Note: the PDK is modified. The flow below ran on ASAP7 with modified .lib files, in which the cells' delays, pin capacitances and power were randomly rescaled. The results are therefore not those of the original ASAP7. The other PDK files (.lef, .gds, wire RC) are unchanged.

## config.mk

```make
export PLATFORM = asap7
export DESIGN_NAME = alu_cmd_ctrl
export DESIGN_NICKNAME = d
export VERILOG_FILES = /design/src/rtl/alu_ctrl_pkg.sv /design/src/rtl/alu_cmd_ctrl.sv
export SDC_FILE = /design/constraint.sdc
export NUM_CORES = 1
export LEC_CHECK = 0
export BUFFER_PORTS_ARGS = -buffer_cell BUFx2_ASAP7_75t_R
export CORE_MARGIN = 0.75
export CORE_UTILIZATION = 41
export CORNER = TC
export DETAILED_ROUTE_END_ITERATION = 16
export GPL_TIMING_DRIVEN = 0
export PLACE_DENSITY = 0.67
export SLEW_MARGIN = 20
export SYNTH_ARGS = -nofsm -noshare
export SYNTH_HDL_FRONTEND = slang
export SYNTH_SLANG_ARGS = --single-unit
export TC_NLDM_LIB_FILES = /design/modified/asap7sc7p5t_AO_RVT_TT_nldm_211120.lib /design/modified/asap7sc7p5t_INVBUF_RVT_TT_nldm_220122.lib /design/modified/asap7sc7p5t_OA_RVT_TT_nldm_211120.lib /design/modified/asap7sc7p5t_SIMPLE_RVT_TT_nldm_211120.lib /design/modified/asap7sc7p5t_SEQ_RVT_TT_nldm_220123.lib
```

## constraint.sdc

```tcl
# times in ps, capacitances in fF
create_clock -name clk -period 410 [get_ports clk]
set_input_delay 20.5 -clock clk [delete_from_list [all_inputs] [get_ports clk]]
set_output_delay 20.5 -clock clk [all_outputs]
set_load 5 [all_outputs]
```

## src/rtl/alu_ctrl_pkg.sv

```systemverilog
// Shared definitions for the ALU command controller and the 4-bit ALU:
// opcode / ALU select encoding, controller state encoding, operand width.
package alu_ctrl_pkg;

    localparam int OPW = 4;

    // Opcodes 000..100 are also the ALU select encoding.
    localparam logic [2:0] OP_ADD = 3'b000;
    localparam logic [2:0] OP_SUB = 3'b001;
    localparam logic [2:0] OP_AND = 3'b010;
    localparam logic [2:0] OP_OR  = 3'b011;
    localparam logic [2:0] OP_XOR = 3'b100;
    localparam logic [2:0] OP_MUL = 3'b101;

    typedef enum logic [1:0] {
        ST_IDLE = 2'd0,
        ST_EXEC = 2'd1,
        ST_MUL  = 2'd2,
        ST_RESP = 2'd3
    } state_e;

    // True for opcodes executed in a single pass through the ALU.
    function automatic logic is_alu_op(input logic [2:0] op);
        return (op <= OP_XOR);
    endfunction

endpackage

```

## src/rtl/alu_cmd_ctrl.sv

```systemverilog
// Command front-end for simple_alu: accepts one command at a time, runs it
// through the external ALU (single pass, or four shift-add passes for MUL)
// and holds a registered response until the consumer takes it.
//
// Handshakes: a transfer happens on a rising edge where valid and ready are
// both 1. cmd_ready is 1 only in IDLE. rsp_valid is 1 only in RESP and the
// rsp_* values stay constant until the edge where rsp_ready is seen.
module alu_cmd_ctrl
    import alu_ctrl_pkg::*;
#(
    parameter int MUL_STEPS = 4
) (
    input  logic           clk,
    input  logic           rst_n,
    input  logic           cmd_valid,
    output logic           cmd_ready,
    input  logic [2:0]     cmd_op,
    input  logic [OPW-1:0] cmd_a,
    input  logic [OPW-1:0] cmd_b,
    output logic [OPW-1:0] alu_a,
    output logic [OPW-1:0] alu_b,
    output logic [2:0]     alu_sel,
    input  logic [OPW-1:0] alu_result,
    input  logic           alu_cout,
    output logic           rsp_valid,
    input  logic           rsp_ready,
    output logic [7:0]     rsp_result,
    output logic           rsp_cout,
    output logic           rsp_zero,
    output logic           rsp_err,
    output logic [1:0]     dbg_state
);

    state_e         state_q, state_d;
    logic [2:0]     op_q, op_d;
    logic [OPW-1:0] a_q, a_d;
    logic [OPW-1:0] b_q, b_d;
    logic [OPW-1:0] hi_q, hi_d;
    logic [OPW-1:0] lo_q, lo_d;
    logic [2:0]     cnt_q, cnt_d;
    logic [7:0]     result_q, result_d;
    logic           cout_q, cout_d;
    logic           err_q, err_d;

    // Shift-add step values for the multiplier.
    logic           mul_c;
    logic [OPW-1:0] mul_s;
    logic [7:0]     mul_next;

    // State and datapath registers with synchronous active-low reset.
    always_ff @(posedge clk) begin
        if (!rst_n) begin
            state_q  <= ST_IDLE;
            op_q     <= '0;
            a_q      <= '0;
            b_q      <= '0;
            hi_q     <= '0;
            lo_q     <= '0;
            cnt_q    <= '0;
            result_q <= '0;
            cout_q   <= 1'b0;
            err_q    <= 1'b0;
        end else begin
            state_q  <= state_d;
            op_q     <= op_d;
            a_q      <= a_d;
            b_q      <= b_d;
            hi_q     <= hi_d;
            lo_q     <= lo_d;
            cnt_q    <= cnt_d;
            result_q <= result_d;
            cout_q   <= cout_d;
            err_q    <= err_d;
        end
    end

    // Next-state, datapath updates and ALU/handshake outputs.
    always_comb begin
        state_d   = state_q;
        op_d      = op_q;
        a_d       = a_q;
        b_d       = b_q;
        hi_d      = hi_q;
        lo_d      = lo_q;
        cnt_d     = cnt_q;
        result_d  = result_q;
        cout_d    = cout_q;
        err_d     = err_q;
        cmd_ready = 1'b0;
        alu_a     = '0;
        alu_b     = '0;
        alu_sel   = '0;
        mul_c     = 1'b0;
        mul_s     = '0;
        mul_next  = '0;

        case (state_q)
            ST_IDLE: begin
                cmd_ready = 1'b1;
                if (cmd_valid) begin
                    op_d = cmd_op;
                    a_d  = cmd_a;
                    b_d  = cmd_b;
                    if (is_alu_op(cmd_op)) begin
                        state_d = ST_EXEC;
                    end else if (cmd_op == OP_MUL) begin
                        hi_d    = '0;
                        lo_d    = cmd_b;
                        cnt_d   = '0;
                        state_d = ST_MUL;
                    end else begin
                        result_d = '0;
                        err_d    = 1'b1;
                        cout_d   = 1'b0;
                        state_d  = ST_RESP;
                    end
                end
            end

            ST_EXEC: begin
                alu_a    = a_q;
                alu_b    = b_q;
                alu_sel  = op_q;
                result_d = {4'b0000, alu_result};
                cout_d   = alu_cout;
                err_d    = 1'b0;
                state_d  = ST_RESP;
            end

            ST_MUL: begin
                // hi accumulates a when the current multiplier bit is set,
                // then {carry, hi, lo} shifts right by one.
                alu_sel = OP_ADD;
                alu_a   = hi_q;
                alu_b   = a_q;
                if (lo_q[0]) begin
                    mul_c = alu_cout;
                    mul_s = alu_result;
                end else begin
                    mul_c = 1'b0;
                    mul_s = hi_q;
                end
                mul_next = {mul_c, mul_s, lo_q[3:1]};
                hi_d     = mul_next[7:4];
                lo_d     = mul_next[3:0];
                cnt_d    = cnt_q + 3'd1;
                if (cnt_q == 3'(MUL_STEPS - 1)) begin
                    result_d = mul_next;
                    cout_d   = 1'b0;
                    err_d    = 1'b0;
                    state_d  = ST_RESP;
                end
            end

            ST_RESP: begin
                if (rsp_ready) begin
                    state_d = ST_IDLE;
                end
            end

            default: state_d = ST_IDLE;
        endcase
    end

    assign rsp_valid  = (state_q == ST_RESP);
    assign rsp_result = result_q;
    assign rsp_cout   = cout_q;
    assign rsp_err    = err_q;
    assign rsp_zero   = (result_q == 8'h00);
    assign dbg_state  = state_q;

endmodule

```

## asap7_excerpts/config.mk

```make
# Some lines of asap7/config.mk
# The design's config.mk overrides what is set with ?=.
export DONT_USE_CELLS          = *x1p*_ASAP7* *xp*_ASAP7*
export DONT_USE_CELLS          += SDF* ICG*
export MIN_ROUTING_LAYER       ?= M2
export MIN_CLK_ROUTING_LAYER   ?= M4
export MAX_ROUTING_LAYER       ?= M7
```

## asap7_excerpts/tech.lef

```lef
# Some lines of asap7/lef/asap7_tech_1x_201209.lef
LAYER M1
  TYPE ROUTING ;
  DIRECTION VERTICAL ;
  PITCH 0.036 ;
  WIDTH 0.018 ;
END M1
LAYER M2
  TYPE ROUTING ;
  DIRECTION HORIZONTAL ;
  WIDTH 0.018 ;
  PITCH 0.045 0.036 ;
END M2
LAYER M3
  TYPE ROUTING ;
  DIRECTION VERTICAL ;
  PITCH 0.036 ;
  WIDTH 0.018 ;
END M3
LAYER M4
  TYPE ROUTING ;
  DIRECTION HORIZONTAL ;
  PITCH 0.048 ;
  WIDTH 0.024 ;
END M4
LAYER M5
  TYPE ROUTING ;
  DIRECTION VERTICAL ;
  PITCH 0.048 ;
  WIDTH 0.024 ;
END M5
LAYER M6
  TYPE ROUTING ;
  DIRECTION HORIZONTAL ;
  PITCH 0.064 ;
  WIDTH 0.032 ;
END M6
LAYER M7
  TYPE ROUTING ;
  DIRECTION VERTICAL ;
  PITCH 0.064 ;
  WIDTH 0.032 ;
  TYPE ROUTING ;
  DIRECTION VERTICAL ;
END M7
# Some lines of asap7/lef/asap7sc7p5t_28_R_1x_220121a.lef
SITE asap7sc7p5t
  CLASS CORE ;
  SIZE 0.054 BY 0.270 ;
END asap7sc7p5t
```

## asap7_excerpts/setRC.tcl

```tcl
# Some lines of asap7/setRC.tcl
# kohm/um and fF/um, for estimates until the routed wires are extracted.
set_layer_rc -layer M2 -resistance 4.62311E-02 -capacitance 1.84542E-01
set_layer_rc -layer M3 -resistance 3.63251E-02 -capacitance 1.53955E-01
set_layer_rc -layer M4 -resistance 2.03083E-02 -capacitance 1.89434E-01
set_layer_rc -layer M5 -resistance 1.93005E-02 -capacitance 1.71593E-01
set_layer_rc -layer M6 -resistance 1.18619E-02 -capacitance 1.76146E-01
set_layer_rc -layer M7 -resistance 1.25311E-02 -capacitance 1.47030E-01
set_wire_rc -signal -resistance 3.23151E-02 -capacitance 1.73323E-01
set_wire_rc -clock -resistance 5.13971E-02 -capacitance 1.44549E-01
```

## asap7_excerpts/modified/cells.lib

```liberty
/* Modified .lib (not the original ASAP7 values) */
/* Excerpt of the modified library that the flow read. It holds, for a selection of cell families,
   the type with the most instances after synthesis of run 1. It also covers part of the worst setup
   path after synthesis of run 1. Delay tables are given for some arcs of that path, cut to the rows
   and columns near its slews and loads. Where several tables fit an arc's edges, the slowest sets
   its delay; tables that set no delay on this path are left out. The other tables are samples, cut
   to their first index points. Units and nominal conditions, the same in each file, are given once.
   Everything else is left out. */
/* /design/modified/asap7sc7p5t_AO_RVT_TT_nldm_211120.lib (modified) */
library (asap7sc7p5t_AO_RVT_TT_nldm_211120) {
  delay_model : table_lookup;
  capacitive_load_unit (1,ff);
  leakage_power_unit : "1pW";
  time_unit : "1ps";
  voltage_unit : "1V";
  nom_voltage : 0.7;
  lu_table_template (delay_template_7x7_x1) {
    variable_1 : input_net_transition;
    variable_2 : total_output_net_capacitance;
  }
  cell (AO21x1_ASAP7_75t_R) {
    area : 0.08748;
    leakage_power () {
      value : 90.9998;
    }
    pin (Y) {
      direction : output;
      function : "(A1 * A2) + (B)";
      timing () {
        related_pin : "A1";
        timing_sense : positive_unate;
        timing_type : combinational;
        cell_rise (delay_template_7x7_x1) {
          index_1 ("5, 10, 20");
          index_2 ("0.72, 1.44");
          values ( \
            "12.4531, 14.8973", \
            "13.2806, 15.7236", \
            "14.8005, 17.2461" \
          );
        }
      }
    }
    pin (A1) {
      direction : input;
      capacitance : 0.689471;
    }
    pin (A2) {
      direction : input;
      capacitance : 0.706825;
    }
    pin (B) {
      direction : input;
      capacitance : 0.707714;
    }
  }
}
/* /design/modified/asap7sc7p5t_INVBUF_RVT_TT_nldm_220122.lib (modified) */
library (asap7sc7p5t_INVBUF_RVT_TT_nldm_211120) {
  lu_table_template (delay_template_7x7_x1) {
    variable_1 : input_net_transition;
    variable_2 : total_output_net_capacitance;
  }
  cell (BUFx3_ASAP7_75t_R) {
    area : 0.08748;
    leakage_power () {
      value : 141.199;
    }
    pin (Y) {
      direction : output;
      function : "A";
      timing () {
        related_pin : "A";
        timing_sense : positive_unate;
        timing_type : combinational;
        cell_fall (delay_template_7x7_x1) {
          index_1 ("10, 20");
          index_2 ("1.44, 2.88, 5.76");
          values ( \
            "22.1828, 24.8853, 29.4316", \
            "26.6472, 29.326, 33.8471" \
          );
        }
      }
    }
    pin (A) {
      direction : input;
      capacitance : 0.805875;
    }
  }
  cell (BUFx6f_ASAP7_75t_R) {
    area : 0.1458;
    pin (Y) {
      direction : output;
      function : "A";
      timing () {
        related_pin : "A";
        timing_sense : positive_unate;
        timing_type : combinational;
        cell_fall (delay_template_7x7_x1) {
          index_1 ("20, 40, 80");
          index_2 ("5.76, 11.52");
          values ( \
            "28.4095, 32.9685", \
            "35.8188, 40.5362", \
            "46.1171, 51.0314" \
          );
        }
      }
    }
    pin (A) {
      direction : input;
      capacitance : 1.53967;
    }
  }
  cell (INVx1_ASAP7_75t_R) {
    area : 0.04374;
    leakage_power () {
      value : 34.2764;
    }
    pin (Y) {
      direction : output;
      function : "!A";
      timing () {
        related_pin : "A";
        timing_sense : negative_unate;
        timing_type : combinational;
        cell_rise (delay_template_7x7_x1) {
          index_1 ("5, 10, 20");
          index_2 ("0.72, 1.44");
          values ( \
            "8.21951, 11.7111", \
            "10.3522, 13.8229", \
            "13.7959, 18.1696" \
          );
        }
      }
    }
    pin (A) {
      direction : input;
      capacitance : 0.799707;
    }
  }
}
/* /design/modified/asap7sc7p5t_OA_RVT_TT_nldm_211120.lib (modified) */
library (asap7sc7p5t_OA_RVT_TT_nldm_211120) {
  lu_table_template (delay_template_7x7_x1) {
    variable_1 : input_net_transition;
    variable_2 : total_output_net_capacitance;
  }
  power_lut_template (power_template_7x7_x1) {
    variable_1 : input_transition_time;
    variable_2 : total_output_net_capacitance;
  }
  cell (OA211x2_ASAP7_75t_R) {
    area : 0.11664;
    leakage_power () {
      value : 117.25;
    }
    pin (Y) {
      direction : output;
      function : "(A1 * B * C) + (A2 * B * C)";
      timing () {
        related_pin : "B";
        timing_sense : positive_unate;
        timing_type : combinational;
        when : "(A1 * A2 * C)";
        cell_fall (delay_template_7x7_x1) {
          index_1 ("5, 10");
          index_2 ("1.44, 2.88");
          values ( \
            "40.0026, 44.573", \
            "41.9924, 46.601" \
          );
        }
      }
      internal_power () {
        related_pin : "C";
        when : "(!A1 * A2 * B)";
        rise_power (power_template_7x7_x1) {
          index_1 ("5, 10, 20");
          index_2 ("1.44, 2.88, 5.76");
          values ( \
            "0.193398, 0.199751, 0.207867", \
            "0.191372, 0.197868, 0.206542", \
            "0.18993, 0.195927, 0.20408" \
          );
        }
      }
    }
    pin (A1) {
      direction : input;
      capacitance : 0.458806;
    }
    pin (A2) {
      direction : input;
      capacitance : 0.485894;
    }
    pin (B) {
      direction : input;
      capacitance : 0.370183;
    }
    pin (C) {
      direction : input;
      capacitance : 0.380187;
    }
  }
}
/* /design/modified/asap7sc7p5t_SIMPLE_RVT_TT_nldm_211120.lib (modified) */
library (asap7sc7p5t_SIMPLE_RVT_TT_nldm_211120) {
  lu_table_template (delay_template_7x7_x1) {
    variable_1 : input_net_transition;
    variable_2 : total_output_net_capacitance;
  }
  power_lut_template (power_template_7x7_x1) {
    variable_1 : input_transition_time;
    variable_2 : total_output_net_capacitance;
  }
  cell (AND2x2_ASAP7_75t_R) {
    area : 0.08748;
    leakage_power () {
      value : 145.292;
    }
    pin (Y) {
      direction : output;
      function : "(A * B)";
    }
    pin (A) {
      direction : input;
      capacitance : 0.546158;
    }
    pin (B) {
      direction : input;
      capacitance : 0.594744;
    }
  }
  cell (AND2x4_ASAP7_75t_R) {
    area : 0.1458;
    pin (Y) {
      direction : output;
      function : "(A * B)";
      timing () {
        related_pin : "A";
        timing_sense : positive_unate;
        timing_type : combinational;
        cell_fall (delay_template_7x7_x1) {
          index_1 ("5, 10, 20, 40");
          index_2 ("5.76, 11.52");
          values ( \
            "27.2958, 33.7381", \
            "29.4345, 35.8789", \
            "33.983, 40.3938", \
            "42.1495, 48.6768" \
          );
        }
      }
    }
    pin (A) {
      direction : input;
      capacitance : 1.15579;
    }
    pin (B) {
      direction : input;
      capacitance : 1.11465;
    }
  }
  cell (NAND2x1_ASAP7_75t_R) {
    area : 0.08748;
    leakage_power () {
      value : 106.746;
    }
    pin (Y) {
      direction : output;
      function : "(!A) + (!B)";
      timing () {
        related_pin : "B";
        timing_sense : negative_unate;
        timing_type : combinational;
        cell_fall (delay_template_7x7_x1) {
          index_1 ("5, 10, 20, 40");
          index_2 ("0.72, 1.44");
          values ( \
            "4.95695, 6.58143", \
            "6.18923, 7.80862", \
            "7.76401, 9.96269", \
            "9.80681, 12.8434" \
          );
        }
      }
      internal_power () {
        related_pin : "B";
        rise_power (power_template_7x7_x1) {
          index_1 ("5, 10");
          index_2 ("0.72, 1.44, 2.88");
          values ( \
            "0.176444, 0.183463, 0.189148", \
            "0.169503, 0.175002, 0.181363" \
          );
        }
      }
    }
    pin (A) {
      direction : input;
      capacitance : 1.16842;
    }
    pin (B) {
      direction : input;
      capacitance : 1.16859;
    }
  }
  cell (NOR2x1_ASAP7_75t_R) {
    area : 0.08748;
    leakage_power () {
      value : 59.0852;
    }
    pin (Y) {
      direction : output;
      function : "(!A * !B)";
      timing () {
        related_pin : "A";
        timing_sense : negative_unate;
        timing_type : combinational;
        cell_rise (delay_template_7x7_x1) {
          index_1 ("5, 10, 20");
          index_2 ("0.72, 1.44");
          values ( \
            "10.6356, 13.8507", \
            "12.3586, 15.5991", \
            "15.0944, 18.7002" \
          );
        }
      }
    }
    pin (A) {
      direction : input;
      capacitance : 1.09148;
    }
    pin (B) {
      direction : input;
      capacitance : 1.10873;
    }
  }
  cell (OR3x1_ASAP7_75t_R) {
    area : 0.08748;
    leakage_power () {
      value : 128.422;
    }
    pin (Y) {
      direction : output;
      function : "(A) + (B) + (C)";
      timing () {
        related_pin : "A";
        timing_sense : positive_unate;
        timing_type : combinational;
        cell_rise (delay_template_7x7_x1) {
          index_1 ("5, 10");
          index_2 ("0.72, 1.44");
          values ( \
            "9.97853, 12.2737", \
            "11.2353, 13.5262" \
          );
        }
      }
    }
    pin (A) {
      direction : input;
      capacitance : 0.573764;
    }
    pin (B) {
      direction : input;
      capacitance : 0.53647;
    }
    pin (C) {
      direction : input;
      capacitance : 0.536748;
    }
  }
  cell (XNOR2x2_ASAP7_75t_R) {
    area : 0.16038;
    leakage_power () {
      value : 279.114;
    }
    pin (Y) {
      direction : output;
      function : "(A * B) + (!A * !B)";
      timing () {
        related_pin : "A";
        timing_sense : positive_unate;
        timing_type : combinational;
        when : "B";
        cell_rise (delay_template_7x7_x1) {
          index_1 ("5, 10, 20");
          index_2 ("1.44, 2.88, 5.76");
          values ( \
            "16.3112, 19.0639, 23.7913", \
            "17.1712, 19.9236, 24.6519", \
            "18.8458, 21.589, 26.2997" \
          );
        }
      }
    }
    pin (A) {
      direction : input;
      capacitance : 1.2839;
    }
    pin (B) {
      direction : input;
      capacitance : 1.24126;
    }
  }
}
/* /design/modified/asap7sc7p5t_SEQ_RVT_TT_nldm_220123.lib (modified) */
library (asap7sc7p5t_SEQ_RVT_TT_nldm_220123) {
  lu_table_template (delay_template_7x7) {
    variable_1 : input_net_transition;
    variable_2 : total_output_net_capacitance;
  }
  power_lut_template (passive_power_template_7x1) {
    variable_1 : input_transition_time;
  }
  cell (DFFHQNx1_ASAP7_75t_R) {
    area : 0.2916;
    leakage_power () {
      value : 151.626;
    }
    pin (QN) {
      direction : output;
      function : "IQN";
      timing () {
        related_pin : "CLK";
        timing_sense : non_unate;
        timing_type : rising_edge;
        cell_fall (delay_template_7x7) {
          index_1 ("5, 10");
          index_2 ("1.44, 2.88, 5.76");
          values ( \
            "35.9467, 41.8509, 50.6736", \
            "37.1802, 43.085, 51.908" \
          );
        }
      }
    }
    pin (CLK) {
      direction : input;
      capacitance : 0.526957;
      internal_power () {
        when : "(!D * !QN)";
        fall_power (passive_power_template_7x1) {
          index_1 ("5, 10, 20");
          values ( \
            "0.579575, 0.576109, 0.570151" \
          );
        }
      }
    }
    pin (D) {
      direction : input;
      capacitance : 0.620292;
    }
    ff (IQN,IQNN) {
      clocked_on : "CLK";
      next_state : "!D";
    }
  }
}
```

(results with the modified .lib)
; ---- Word-level counts from Yosys, hierarchy flattened
; Index checks and enable logic that the tools add are counted.
[classes]
n_mux = 38
n_addsub = 1
n_reduce_logical = 8
n_eq_ne = 11
magnitude_cmp = 1
[op_table]
columns = op, count
row1 = two-way mux 8 bit, 4
row2 = case mux 4 bit (2 select lines), 4
row3 = two-way mux 4 bit, 7
row4 = case mux 8 bit (3 select lines), 1
row5 = two-way mux 3 bit, 4
row6 = two-way mux 1 bit, 10
row7 = inequality test 2 bit (second input constant), 5
row8 = logical NOT 8 bit, 1
row9 = two-way mux 2 bit, 4
row10 = case mux 2 bit (4 select lines), 1
row11 = case mux 1 bit (3 select lines), 2
row12 = case mux 3 bit (2 select lines), 1
row13 = AND reduction 5 bit, 1
row14 = equality test 2 bit (second input constant), 2
row15 = AND reduction 4 bit, 1
row16 = adder 3 x 1 -> 3 bit (second input constant), 1
row17 = equality test 3 x 2 -> 1 bit (second input constant), 1
row18 = equality test 3 bit (second input constant), 1
row19 = <= comparator 3 bit (second input constant), 1
row20 = AND reduction 3 bit, 1
row21 = nonzero test 3 bit, 1
row22 = equality test 2 x 1 -> 1 bit (second input constant), 1
row23 = logical NOT 2 bit, 1
row24 = inequality test 2 x 1 -> 1 bit (second input constant), 1
row25 = other kinds (2), 2
[word_totals]
register_bits = 34
input_bits = 20
word_cells = 69
output_inout_bits = 26

; ---- Longest topological paths before layout
; Gate-level depths: netlist of run 1.
[logic_depth]
ltp_word = 5
ltp_mapped = 7
mapped_depth_nobuf = 4

; ---- Least setup slack after synthesis of run 1
; OpenSTA, ideal clock, no wires.
[synth_timing]
path_type = flip-flop to flip-flop
from = reg state_q[0], in the netlist dbg_state[0]
to = reg a_q[2]
n_path_buf = 3
synth_period_minus_slack_ps = 233.8
t_arrival_ps = 229.9
setup_slack_ps = 176.2
path_stages_with_launch = 8
required_time_ps = 406.1
setup_ps = 3.9
cell_sequence = DFFHQNx1 > BUFx6f > AND2x4 > NAND2x2 > BUFx12f > NAND2x1 > OA211x2 > BUFx3
[synth_via]
elab_chain_cells = 2
[synth_rtl]
columns = element, line_no
row1 = "start, declared", alu_cmd_ctrl.sv:34  ; state_e state_q, state_d;
row2 = "start signal, assigned", alu_cmd_ctrl.sv:64  ; state_q <= state_d;
row3 = logical NOT 2 bit, alu_cmd_ctrl.sv:97  ; case (state_q)
row4 = AND reduction 2 bit (no line), --
row5 = "end signal, assigned", alu_cmd_ctrl.sv:55  ; a_q <= '0;
row6 = "end signal, assigned", alu_cmd_ctrl.sv:66  ; a_q <= a_d;
row7 = "end, declared", alu_cmd_ctrl.sv:36  ; logic [OPW-1:0] a_q, a_d;
; Every way passes these cells.
; A chain may end at the register's enable or synchronous reset.

; ---- Worst setup path after layout of run 1
[layout_timing]
from = reg state_q[1], in the netlist dbg_state[1]
to = out alu_a[1]
[layout_via]
elab_chain_cells = 2
elab_cells_between_ends = 3
classes_between = eq/ne (2) / mux (1)
[layout_rtl]
columns = element, line_no
row1 = equality test 2 bit / equality test 2 x 1 -> 1 bit (equally long branches), alu_cmd_ctrl.sv:97
row2 = case mux 4 bit (2 select lines) *, alu_cmd_ctrl.sv:97
row3 = "end, declared", alu_cmd_ctrl.sv:20  ; output logic [OPW-1:0] alu_a,
; Mark *: on every way between the ends. The rest lies on a longest branch, timed or not.

; ---- Use of the excerpt's cells after synthesis of run 1
[synth_cells_by_type]
columns = cell, count, area_um2
row1 = DFFHQNx1, 34, 9.914
row2 = INVx1, 21, 0.919
row3 = NAND2x1, 19, 1.662
row4 = OA211x2, 16, 1.866
row5 = AND2x2, 15, 1.312
row6 = BUFx3, 14, 1.225
row7 = AO21x1, 12, 1.050
row8 = OR3x1, 12, 1.050
row9 = NOR2x1, 5, 0.437
row10 = AND2x4, 3, 0.437
row11 = BUFx6f, 3, 0.437
row12 = XNOR2x2, 1, 0.160
row13 = types not in the excerpt (18), 64, 7.348
row14 = total, 219, 27.819

; ---- Worst setup path after synthesis of run 1, arc by arc
; OpenSTA, ideal clock, no wires.
[synth_path_start]
path_type = flip-flop to flip-flop
launch_clock_arrival_ps = 0.0
[synth_path_arcs]
columns = cell, pins, edges, input_slew_ps, load_cap_fF, arc_delay_ps, out_arrival_ps
row1 = DFFHQNx1, CLK to QN, rise to fall, 0.0, 3.08, 41.2, 41.2
row2 = BUFx6f, A to Y, fall to fall, 25.7, 9.56, 33.6, 74.8
row3 = AND2x4, A to Y, fall to fall, 19.2, 10.19, 38.5, 113.3
row4 = NAND2x2, B to Y, fall to rise, 26.5, 6.14, 19.7, 133.0
row5 = BUFx12f, A to Y, rise to rise, 25.6, 10.99, 28.9, 162.0
row6 = NAND2x1, B to Y, rise to fall, 16.8, 0.36, 6.3, 168.2
row7 = OA211x2, B to Y, fall to fall, 6.7, 0.81, 38.6, 206.9
row8 = BUFx3, A to Y, fall to fall, 15.3, 0.62, 23.0, 229.9
[synth_capture]
t_arrival_ps = 229.9
required_time_ps = 406.1
setup_slack_ps = 176.2

(results with the modified .lib)
==> out/results.txt, run 1 <==
The run finished with clean final reports. After clock tree synthesis, the clock-pin slew on the worst setup and hold paths is 44 ps. In this run the deepest clock path goes through 2 buffers. For the finished layout, the period the worst path requires is 322 ps. The first-pass GRT wire length was 880 um; the wire length after detailed routing was 554 um. The area growth from synthesis to layout is 22.3%. CTS placed an instance of BUFx2 at the clock tree root. In this run the static leakage power is 24.4 nW. The worst slew margin relative to its limit is 0.756, and the number of instances in the synthesized netlist is 219. For this run, design rule violations remaining after detail routing come to 0.

Row generation in the floorplan step produced 30 rows. Leaving out fill and tap cells, the most frequent cells in the layout are 68 x BUFx2, 34 x DFFHQNx1, 21 x INVx1, 19 x NAND2x1, 16 x OA211x2. The first routing iteration left 48 violations. The startpoint kind of the worst setup timing path was a flip-flop. The sequential cells in the finished layout cover a total of 9.91 um^2. When the netlist entered floorplanning its net count stood at 239.

After synthesis the cells add up to 27.8 um^2. Share of async-settable or async-resettable flops after synthesis: 0. Setup repair after global routing left no endpoint under its margin. The dominant register cell in the synthesized netlist was DFFHQNx1.

Static timing analysis puts the maximum clock frequency at 3110 MHz. The total track usage was 0.0729. The maximum fanout along the worst path is 10.

Setup violations remaining at the end of the flow were counted as 0. The logs give 6.72 ps for the clock skew after layout and 1560 uV for the largest vdd supply drop. Full die area: 94.8 um^2.

The layout has 393 filler cells. The number of optimization iterations in the first detailed-route pass is 4. The floorplan step set the die height to 9.74 um. The worst endpoint data arrival time was 301 ps. The total area of multi-input combinational cells is 14.2 um^2.

Part of the cycle the worst path needs: 0.784. Fraction of layout instances using a drive strength above 1: 0.500. The library cell used most frequently in the layout, excluding fill and tap cells, is BUFx2.

For the TritonCTS buffer count, the log shows 5. For the required time at the worst-slack endpoint, the log shows 390 ps. CTS built an H-tree with a depth of 2.

The tools report the number of antenna cells inserted as 0. The total number of yosys warnings is 1. For the fraction of the yosys area taken by sequential cells, the log shows 0.356.

The tools report the endpoint type of the worst setup path as an output port. Averaged over all synthesized cells, the footprint is 0.127 um^2. Counting flops and latches in the post-synthesis netlist gives 34. Summed over all nets, the half-perimeter wirelength after detailed placement is 439 um. The detail route stage leaves a number of antenna-violating nets equal to 0. Clock latency reported for the late side of the worst-skew pair: 68 ps.

In the routed layout, each cell is associated on average with a via count of 6.07. After global routing the overflow that remains totals 0. CTS saw 34 sinks.

The logs give 0 for the number of failing hold endpoints at the final stage and 46 for the boundary pin count. Entering global routing, the biggest net connects 11 pins. The average detailed-routed wire length per instance is 1.63 um. After clock tree synthesis, the setup repair step added 0 buffers. The number of slew-limit violations in the final report was 0. Buffers placed on the I/O ports in this run total 45. Measured along the x axis, the die boundary spans 9.74 um. Initial core utilization: 0.418. The critical path is of the reg2out type. The tool flagged a number of max-cap violations equal to 0. The overall via count from detail_route is 2063.

The netlist uses 30 different library cells. The via count of the first global-routing pass was 1983. TritonCTS built the clock tree. The min-delay analysis places its worst path in the category in2reg. For the pin with the worst max-slew slack, the measured transition is 78.0 ps.

At the end of the flow, the number of nets in the layout was 299. The run gives 0 ps as the final-layout setup total negative slack. The placeable core area is 66.5 um^2. The areal power density over the cells was 9830 nW/um^2.

The share of the core filled with cells came out at 0.512. The run gives 0.549 as the global placement routability congestion.
-- per-layer routing --
metal	vias up	GRT usage	wire [um]
M1	862	-	-
M2	1075	0.161	235
M3	94	0.144	264
M4	32	0.0228	32
M5	0	0.0256	21
M6	0	0	0
M7	-	0	0
-- critical path, stage by stage, from the launching register on --
cell	delay, ps
DFFHQNx1	45
BUFx6f	31
INVx5	18
NAND2x1	30
BUFx4f	45
OAI22x1	18
BUFx2	40
-- sequential cells by signal, indices dropped and copies added, names as in the netlist --
| name | count |
|---|---|
| a_q | 4 |
| b_q | 4 |
| cnt_q | 3 |
| dbg_state | 2 |
| hi_q | 4 |
| lo_q | 4 |
| op_q | 3 |
| rsp_cout | 1 |
| rsp_err | 1 |
| rsp_result | 8 |
-- power breakdown --
| group | internal (mW) | switching, mW |
|---|---|---|
| logic | 0.0701 | 0.0798 |
| registers | 0.119 | 0.0110 |
| clock network | 0.0180 | 0.0360 |
| total | 0.208 | 0.127 |
-- through the flow --
step	hold slack (ps)	worst slack (ps)	instances	power, mW	cell area [um^2]
3_5_place_dp	47.7	165	324	0.284	32.8
2_1_floorplan	31.7	176	219	0.258	27.8
3_3_place_gp	47.2	165	324	0.284	32.8
5_1_grt	3.47	76.9	340	0.346	34.0
6_report	7.75	88.4	340	0.334	34.0
4_1_cts	5.58	88.1	340	0.337	34.0
-- area by class of cell --
cell class,count,share of cell area
buffer,27,0.0772
inverter,23,0.0317
multi-input combinational,135,0.417
tap,60,0.0514
clock inverter,1,0.00214
sequential,34,0.291
timing repair buffer,53,0.114
clock buffer,7,0.0150
-- worst paths after layout --
| check | startpoint | endpoint | slack (ps) | cells after the start |
|---|---|---|---|---|
| max | dbg_state[1]$_SDFFE_PN0P_ | alu_a[1] | 88 | 6 |
| min | cmd_b[3] | lo_q[3]$_SDFFE_PN0P_ | 8 | 3 |
| max reg2reg | dbg_state[1]$_SDFFE_PN0P_ | hi_q[0]$_SDFFE_PN0P_ | 163 | 6 |
| min reg2reg | rsp_err$_SDFFE_PN0P_ | rsp_err$_SDFFE_PN0P_ | 46 | 2 |
-- Yosys cell counts (2+ instances only) --
| library cell | instances | area, um^2 |
|---|---|---|
| AND3x1 | 8 | 0.700 |
| NAND2x1 | 19 | 1.66 |
| INVx1 | 21 | 0.919 |
| BUFx2 | 8 | 0.583 |
| BUFx3 | 14 | 1.22 |
| AO22x1 | 4 | 0.525 |
| OAI21x1 | 2 | 0.233 |
| OA21x2 | 11 | 1.12 |
| AO21x1 | 12 | 1.05 |
| OA211x2 | 16 | 1.87 |
| AND4x1 | 8 | 0.816 |
| DFFHQNx1 | 34 | 9.91 |
| AND2x4 | 3 | 0.437 |
| NOR2x1 | 5 | 0.437 |
| OA31x2 | 3 | 0.656 |
| AND2x2 | 15 | 1.31 |
| OR3x1 | 12 | 1.05 |
| OAI22x1 | 8 | 1.17 |
| BUFx6f | 3 | 0.437 |
| AOI21x1 | 3 | 0.350 |
-- what timing repair did --
item	CTS	global route
hold buffers	8	0
resized for setup	0	0
endpoints found under the hold margin	8	0
-- kinds of logic (layout without fill, tap and decap cells) --
family	count (synthesis)	in the layout	synth area share
compound gates	60	60	0.255
xor+xnor	1	1	0.00577
buf+inv	50	111	0.133
flops	34	34	0.356
simple gates	74	74	0.250
(Power assumes the default switching activity.)
==> run 2, diff against run 1 <==
--- a/config.mk
+++ b/config.mk
@@ -5,6 +5,7 @@
 export SDC_FILE = /design/constraint.sdc
 export NUM_CORES = 1
 export LEC_CHECK = 0
+export ABC_AREA = 1
 export BUFFER_PORTS_ARGS = -buffer_cell BUFx2_ASAP7_75t_R
 export CORE_MARGIN = 0.75
 export CORE_UTILIZATION = 41
==> constraint.sdc (replaced) <==
# times in ps, capacitances in fF
create_clock -name clk -period 325 [get_ports clk]
set_input_delay 16.25 -clock clk [delete_from_list [all_inputs] [get_ports clk]]
set_output_delay 16.25 -clock clk [all_outputs]
set_load 5 [all_outputs]
(results with the modified .lib)
==> out/results.txt, run 2 <==
The library cell used most frequently in the layout, excluding fill and tap cells, is BUFx2. The run gives 0.0755 as the total track usage. The setup path with the least slack is of type reg2out. The worst hold path begins at cmd_b[2]. The deepest clock path buffer count came out at 2.

The layout filler cell count is 410, and the fraction of layout instances using a drive strength above 1 is 0.367. The number of cells on the worst hold path is 5. TritonCTS built the clock tree. The worst register-to-register path ends at op_q[1]$_SDFFE_PN0P_. Netlist area before placement: 29.1 um^2. The total number of yosys warnings is 1, and the share of async-settable or async-resettable flops after synthesis is 0. Worst reg-to-reg setup slack: 69 ps. The design draws 0.663 mW.

The number of cells on the worst reg-to-reg path is 8. The part of the cycle the worst path needs works out to 0.941. The routed layout has 2210 vias. The run gives 0.699 as the worst slew margin relative to its limit. The topmost layer with routed signal wires is M5. From left edge to right edge, the die measures 9.93 um. By area, the combinational part of the netlist is dominated by compound AO/OA/AOI/OAI gates.

Slew at the pin with the worst max-slew slack: 96.4 ps. For this design the ratio of total power to cell area is 18100 nW/um^2. The worst register-to-register path begins at dbg_state[0]$_SDFFE_PN0P_. For the pin count of the biggest net entering global routing, the log shows 11.

For the M3 layer wire length in the routed design, the log shows 273 um. The repair_antennas step left the layout with diodes totalling 0. The routed design uses 37 um of M4 wire.

The first-pass GRT wire length is 948 um, and the average detailed-routed wire length per instance is 1.58 um. The run gives 240 um as the wire length on M2. Synthesis produced 227 cells. After detailed placement, the design holds a cell count of 332.

The H-tree was split into 2 levels. The combinational cell fraction of total power is 0.594, and the post-layout minimum cycle time is 306 ps. The run gives 0 ps as the final-layout setup total negative slack. The most common cell in the netlist was AOI21x1. The floorplan step defined a die boundary enclosing 98.5 um^2. The min-delay analysis places its worst path in the category in2reg.

Clock skew after layout: 5.75 ps. Setup repair after global routing left no endpoint under its margin. In the synthesized netlist, the cells that appear most often are 35 x AOI21x1, 34 x DFFHQNx1, 26 x INVx1, 25 x AO21x1, 21 x NAND2x1. At the end of routability-driven placement, the weighted congestion stood at 0.542. The tool flagged a number of max-cap violations equal to 0. At the end of the flow, the number of nets in the layout was 326. The tools report the clock group share of total power as 0.103. The via count of the first global-routing pass came out at 2200.

The flow ran to the end, and the final reports show no timing, DRC or antenna violations. The register bit total from synthesis is 34, and the maximum fanout along the worst path is 10. The number of flip-flops under the largest register name is 8.

Post-CTS setup buffer count: 0. The internal power consumption came out at 0.340 mW. The total area inside the core boundary comes to 67.8 um^2. Fraction of the mapped netlist area in simple logic gates: 0.225. The portion of synthesized cell area occupied by the leading cell type was 0.341. The path with the worst hold slack has its endpoint at b_q[2]$_SDFFE_PN0P_. Dividing the detail-routed via count by the number of cells gives 6.05. The cell taking the most area after synthesis is DFFHQNx1. Once layout is complete, the cells apart from fillers number 365. The run gives 309 ps as the required time at the worst-slack endpoint. After synthesis, the cell types taking the most area are DFFHQNx1 34%, AOI21x1 14%, AO21x1 7.5%, NAND2x1 6.3%, NAND3x1 4.4%. The compound-cell area share of the yosys netlist is 0.316. For the share of the core filled with cells, the log shows 0.541. Adder-cell share of the synthesized area: 0. The tools report the part of the power in registers as 0.303. Dividing the synthesized area by the synthesized cell count gives 0.128 um^2. After clock tree synthesis, the clock-pin slew on the worst setup and hold paths is 39 ps. For this design the top-level I/O count stands at 46. In this run the power spent charging and discharging nets is 0.323 mW. In the layout the commonest cells are 83 x BUFx2, 35 x AOI21x1, 34 x DFFHQNx1, 26 x INVx1, 25 x AO21x1. The dominant register cell in the synthesized netlist was DFFHQNx1. Layout overhead on the synthesized area: 26.0%.

The total nets after synthesis is 247. Buffers inserted during clock tree synthesis total 5. The fmax is 3270 MHz. The xor and xnor fraction of the mapped netlist area is 0.0110, and the vertical die dimension is 9.93 um. The run gives 0.429 as the initial core utilization. The number of optimization iterations in the first detailed-route pass was 2.

The root buffer cell chosen for the clock tree is BUFx2. After detailed placement, the total cell area comes to 34.1 um^2. The logs give 289 ps for the worst endpoint data arrival time and 28 for the unique cell type count in the Yosys netlist.

After floorplanning, the core was divided into 30 placement rows. Number of clock sinks: 34. The design area is 36.7 um^2, and the fraction of power spent switching nets is 0.487.

The logs give 8.77 ps for the worst hold margin and 19.3 ps for the setup slack of the critical path after layout. At the placement stage, the worst setup path has a slack of 87.5 ps. The residual antenna-violating net count after detailed routing is 0, and the wire length after detailed routing is 576 um. The number of slew-limit violations in the final report is 0, and the static power due to leakage is 24.9 nW. For this run the aggregate overflow at the end of global routing stands at 0. Detailed-placement wirelength estimate: 444 um. The detailed router finished its first iteration with 14 violations. The tools report the startpoint kind of the worst setup timing path as a flip-flop. In the routed design, unresolved DRC markers number 0.

The number of failing hold endpoints at the final stage was 0. Setup violations remaining at the end of the flow were counted as 0. Endpoint type of the worst setup path: an output port.

The worst-case IR drop observed on VDD is 3780 uV. For the clock latency reported for the late side of the worst-skew pair, the log shows 66 ps. The port buffer count was 45; the fraction of the yosys area taken by sequential cells was 0.341.
run 2: changes by cell type after synthesis, moves of 5 or more:
cell,change
AND4x1,-8
AOI21x1,+32
BUFx3,-12
AO21x1,+13
AND2x2,-14
NAND3x1,+8
OR2x2,+5
OA211x2,-16
NOR2x1,+7
INVx1,+5
AND3x1,-8
OA21x2,-5
run 2: cell families after synthesis:
family	Yosys count
buffers and inverters	43
XOR/XNOR	2
AND/OR/NAND/NOR	66
flip-flops	34
AO/OA/AOI/OAI	82
run 2: worst max-delay path by stage:
stage / from / endpoint / slack (ps) / cells past startpoint
2_1_floorplan: dbg_state[0]$_SDFFE_PN0P_ / cnt_q[0]$_SDFFE_PN0P_ / 108 / 5
3_3_place_gp: dbg_state[1]$_SDFFE_PN0P_ / alu_b[0] / 87 / 6
3_5_place_dp: dbg_state[1]$_SDFFE_PN0P_ / alu_b[0] / 87 / 6
4_1_cts: dbg_state[1]$_SDFFE_PN0P_ / alu_b[0] / 13 / 6
5_1_grt: dbg_state[1]$_SDFFE_PN0P_ / alu_b[1] / 2 / 6
6_report: dbg_state[1]$_SDFFE_PN0P_ / alu_b[1] / 19 / 6
run 2: cell type report:
class / instances / area (um^2) / area share
multi-input cells: 150 / 16.1 / 0.439
inverters: 29 / 1.41 / 0.0386
plain buffers: 14 / 1.72 / 0.0469
repair buffers: 72 / 5.25 / 0.143
flip-flops and latches: 34 / 9.91 / 0.270
clock buffers: 6 / 0.539 / 0.0147
well taps: 60 / 1.75 / 0.0477
run 2: critical path, stage by stage, from the launching register on:
cell and delay, ps:
DFFHQNx1 44, BUFx6f 31, INVx5 18, NAND2x1 22, BUFx4f 43, OAI22x1 22
BUFx2 39
run 2: per-layer routing:
| layer | track usage | up-vias |
|---|---|---|
| M1 | - | 913 |
| M2 | 0.172 | 1171 |
| M3 | 0.143 | 94 |
| M4 | 0.0257 | 32 |
| M5 | 0.0277 | 0 |
| M6 | 0 | 0 |
| M7 | 0 | - |
run 2: power by group through the flow:
stage                     sequential [mW]  clock, mW  combinational [mW]
final                               0.201     0.0684               0.394
after global routing                0.203     0.0743               0.410
after CTS                           0.201     0.0693               0.394
after detailed placement            0.208          0               0.388
after global placement              0.208          0               0.386
after floorplan                     0.205          0               0.331
run 2: repair_timing:
action	in CTS	in global routing
endpoints found under the hold margin	25	3
endpoints found under the setup margin	0	5
hold buffers	24	3
resized for setup	0	1
==> run 3, diff against run 2 <==
--- a/config.mk
+++ b/config.mk
@@ -7,6 +7,7 @@
 export LEC_CHECK = 0
 export ABC_AREA = 1
 export BUFFER_PORTS_ARGS = -buffer_cell BUFx2_ASAP7_75t_R
+export CORE_ASPECT_RATIO = 1.75
 export CORE_MARGIN = 0.75
 export CORE_UTILIZATION = 41
 export CORNER = TC
(results with the modified .lib)
==> out/results.txt, run 3 (synthesized netlist as in run 2, its figures left out) <==
The areal power density over the cells came out at 18500 nW/um^2. Summed over all layers, the routed wires come to 566 um. The endpoint type of the worst setup path was an output port. The number of slew-limit violations in the final report is 0, and the number of optimization iterations in the first detailed-route pass is 3.

The clock latency reported for the late side of the worst-skew pair came out at 71 ps. The clock arrives with 4.29 ps of skew. Counting I/O delays and the setup requirement, the final critical path takes 311 ps. Buffers inserted during clock tree synthesis total 5.

Excluding fillers, the count of instances in the completed layout stands at 387. The total instance count after detailed placement is 354, and the boundary pin count is 46. The overall via count from detail_route was 2112. TritonCTS built the clock tree.

The tools report the design area as 37.6 um^2. The post-CTS setup buffer count is 0. The clock passes through at most 2 buffers. The cell sitting at the root of the clock tree is a BUFx4. Using the TritonRoute via totals, the vias-per-cell ratio works out to 5.46. The tree built by TritonCTS fans out to 34 sinks. Once detail routing completed, the nets flagged for antenna violations numbered 0. The repair_antennas step left the layout with diodes totalling 0.

The tools report the worst hold margin as 3.17 ps. The DRC marker count from the first detailed-route iteration came out at 58. The fraction of layout instances using a drive strength above 1 was 0.367; the worst endpoint data arrival time was 294 ps. Setup repair after global routing left no endpoint under its margin. The run finished with clean final reports. The via count of the first global-routing pass is 2143. Leaving out fill and tap cells, the most frequent cells in the layout are 77 x BUFx2, 35 x AOI21x1, 34 x DFFHQNx1, 26 x INVx1, 25 x AO21x1. The vertical die dimension is 12.6 um, and the worst slew margin relative to its limit is 0.701. Across the VDD grid, the largest voltage drop is 4020 uV. The number of failing hold endpoints at the final stage is 0. The floorplan step defined a die boundary enclosing 99.5 um^2. Relative to the synthesized area, the layout overhead comes to 29.0%. The initial core utilization came out at 0.416. The placeable core area was 69.9 um^2. Fill cells in the final layout number 409.

After clock tree synthesis, the clock-pin slew on the worst setup and hold paths is 27 ps. After detailed routing, the average wire length per cell comes to 1.46 um. In the routed design, unresolved DRC markers number 0. Entering global routing, the biggest net connects 11 pins. The tools report the static power due to leakage as 25.3 nW. Class of the worst hold path: in2reg.

The startpoint kind of the worst setup timing path was a flip-flop. The run gives 0 as the aggregate global routing overflow. The number of flip-flops under the largest register name is 8, and the first-pass GRT wire length is 948 um. The critical path in this run is classified as reg2out.

The port buffer count was 45; the part of the cycle the worst path needs was 0.956. The most common cell after layout, fill and taps aside was BUFx2. In this run the worst path has a maximum fanout of 10. The floorplan has 41 rows. Setup violations remaining at the end of the flow were counted as 0.

Data on the critical path is required at its endpoint by 309 ps. The wire-length estimate of the detail-placed layout is 459 um. Across the run, the number of max-cap violations was 0.

The congestion estimate from routability-driven global placement came to 0.515. The total track usage was 0.0769; the die boundary width was 7.87 um. The number of gates resized after CTS was 0.

The final layout net count came out at 324. The clock tree synthesis step divided the H-tree into 2 levels. At the pin with the least slew margin, the transition time is 95.7 ps. In the final timing run, aggregate negative setup slack is 0 ps. The tools report the area of placed instances as 34.8 um^2. For the fmax, the log shows 3220 MHz.
-- run 3: worst paths after layout --
kind,slack (ps),depth (start not counted),to,startpoint
worst max-delay path,14,6,alu_b[1],dbg_state[1]$_SDFFE_PN0P_
worst max register to register,71,8,op_q[1]$_SDFFE_PN0P_,dbg_state[0]$_SDFFE_PN0P_
worst min-delay path,3,4,op_q[1]$_SDFFE_PN0P_,cmd_op[1]
worst min register to register,39,1,b_q[0]$_SDFFE_PN0P_,b_q[0]$_SDFFE_PN0P_
-- run 3: metal layers --
metal	up-vias	track usage	wire length, um
M1	911	-	-
M2	1104	0.139	193
M3	69	0.176	317
M4	28	0.0226	33
M5	0	0.0326	22
M6	0	0	0
M7	-	0	0
-- run 3: what timing repair did --
action	CTS	global route
hold buffers	25	0
endpoints found under the hold margin	28	0
endpoints found under the setup margin	0	0
-- run 3: layout make-up --
cell class              instances  area [um^2]  area share
clock buffers                   8        0.962      0.0256
multi-input cells             150         16.1       0.428
repair buffers                 70         5.10       0.136
inverters                      29         1.41      0.0376
flip-flops and latches         34         9.91       0.264
well taps                      82         2.39      0.0636
plain buffers                  14         1.69      0.0450
-- run 3: power breakdown --
group | switching (mW) | internal, mW | leakage (nW)
clock network | 0.0466 | 0.0538 | 0.835
registers | 0.0255 | 0.176 | 5.00
logic | 0.254 | 0.139 | 19.4
total | 0.327 | 0.369 | 25.3
-- run 3: metrics by stage --
step                      setup WS, ps  total power [mW]   util
after global routing              1.04             0.721  0.537
after global placement            89.5             0.595  0.497
final                             14.3             0.695  0.537
after CTS                         13.0             0.701  0.537
after floorplan                    108             0.536      -
after detailed placement          89.4             0.597  0.497
-- run 3: critical path, stage by stage (launching register included) --
cell and delay, ps:
DFFHQNx1 42, BUFx6f 30, INVx5 18, NAND2x1 18
BUFx3 45, OAI22x1 24, BUFx2 40
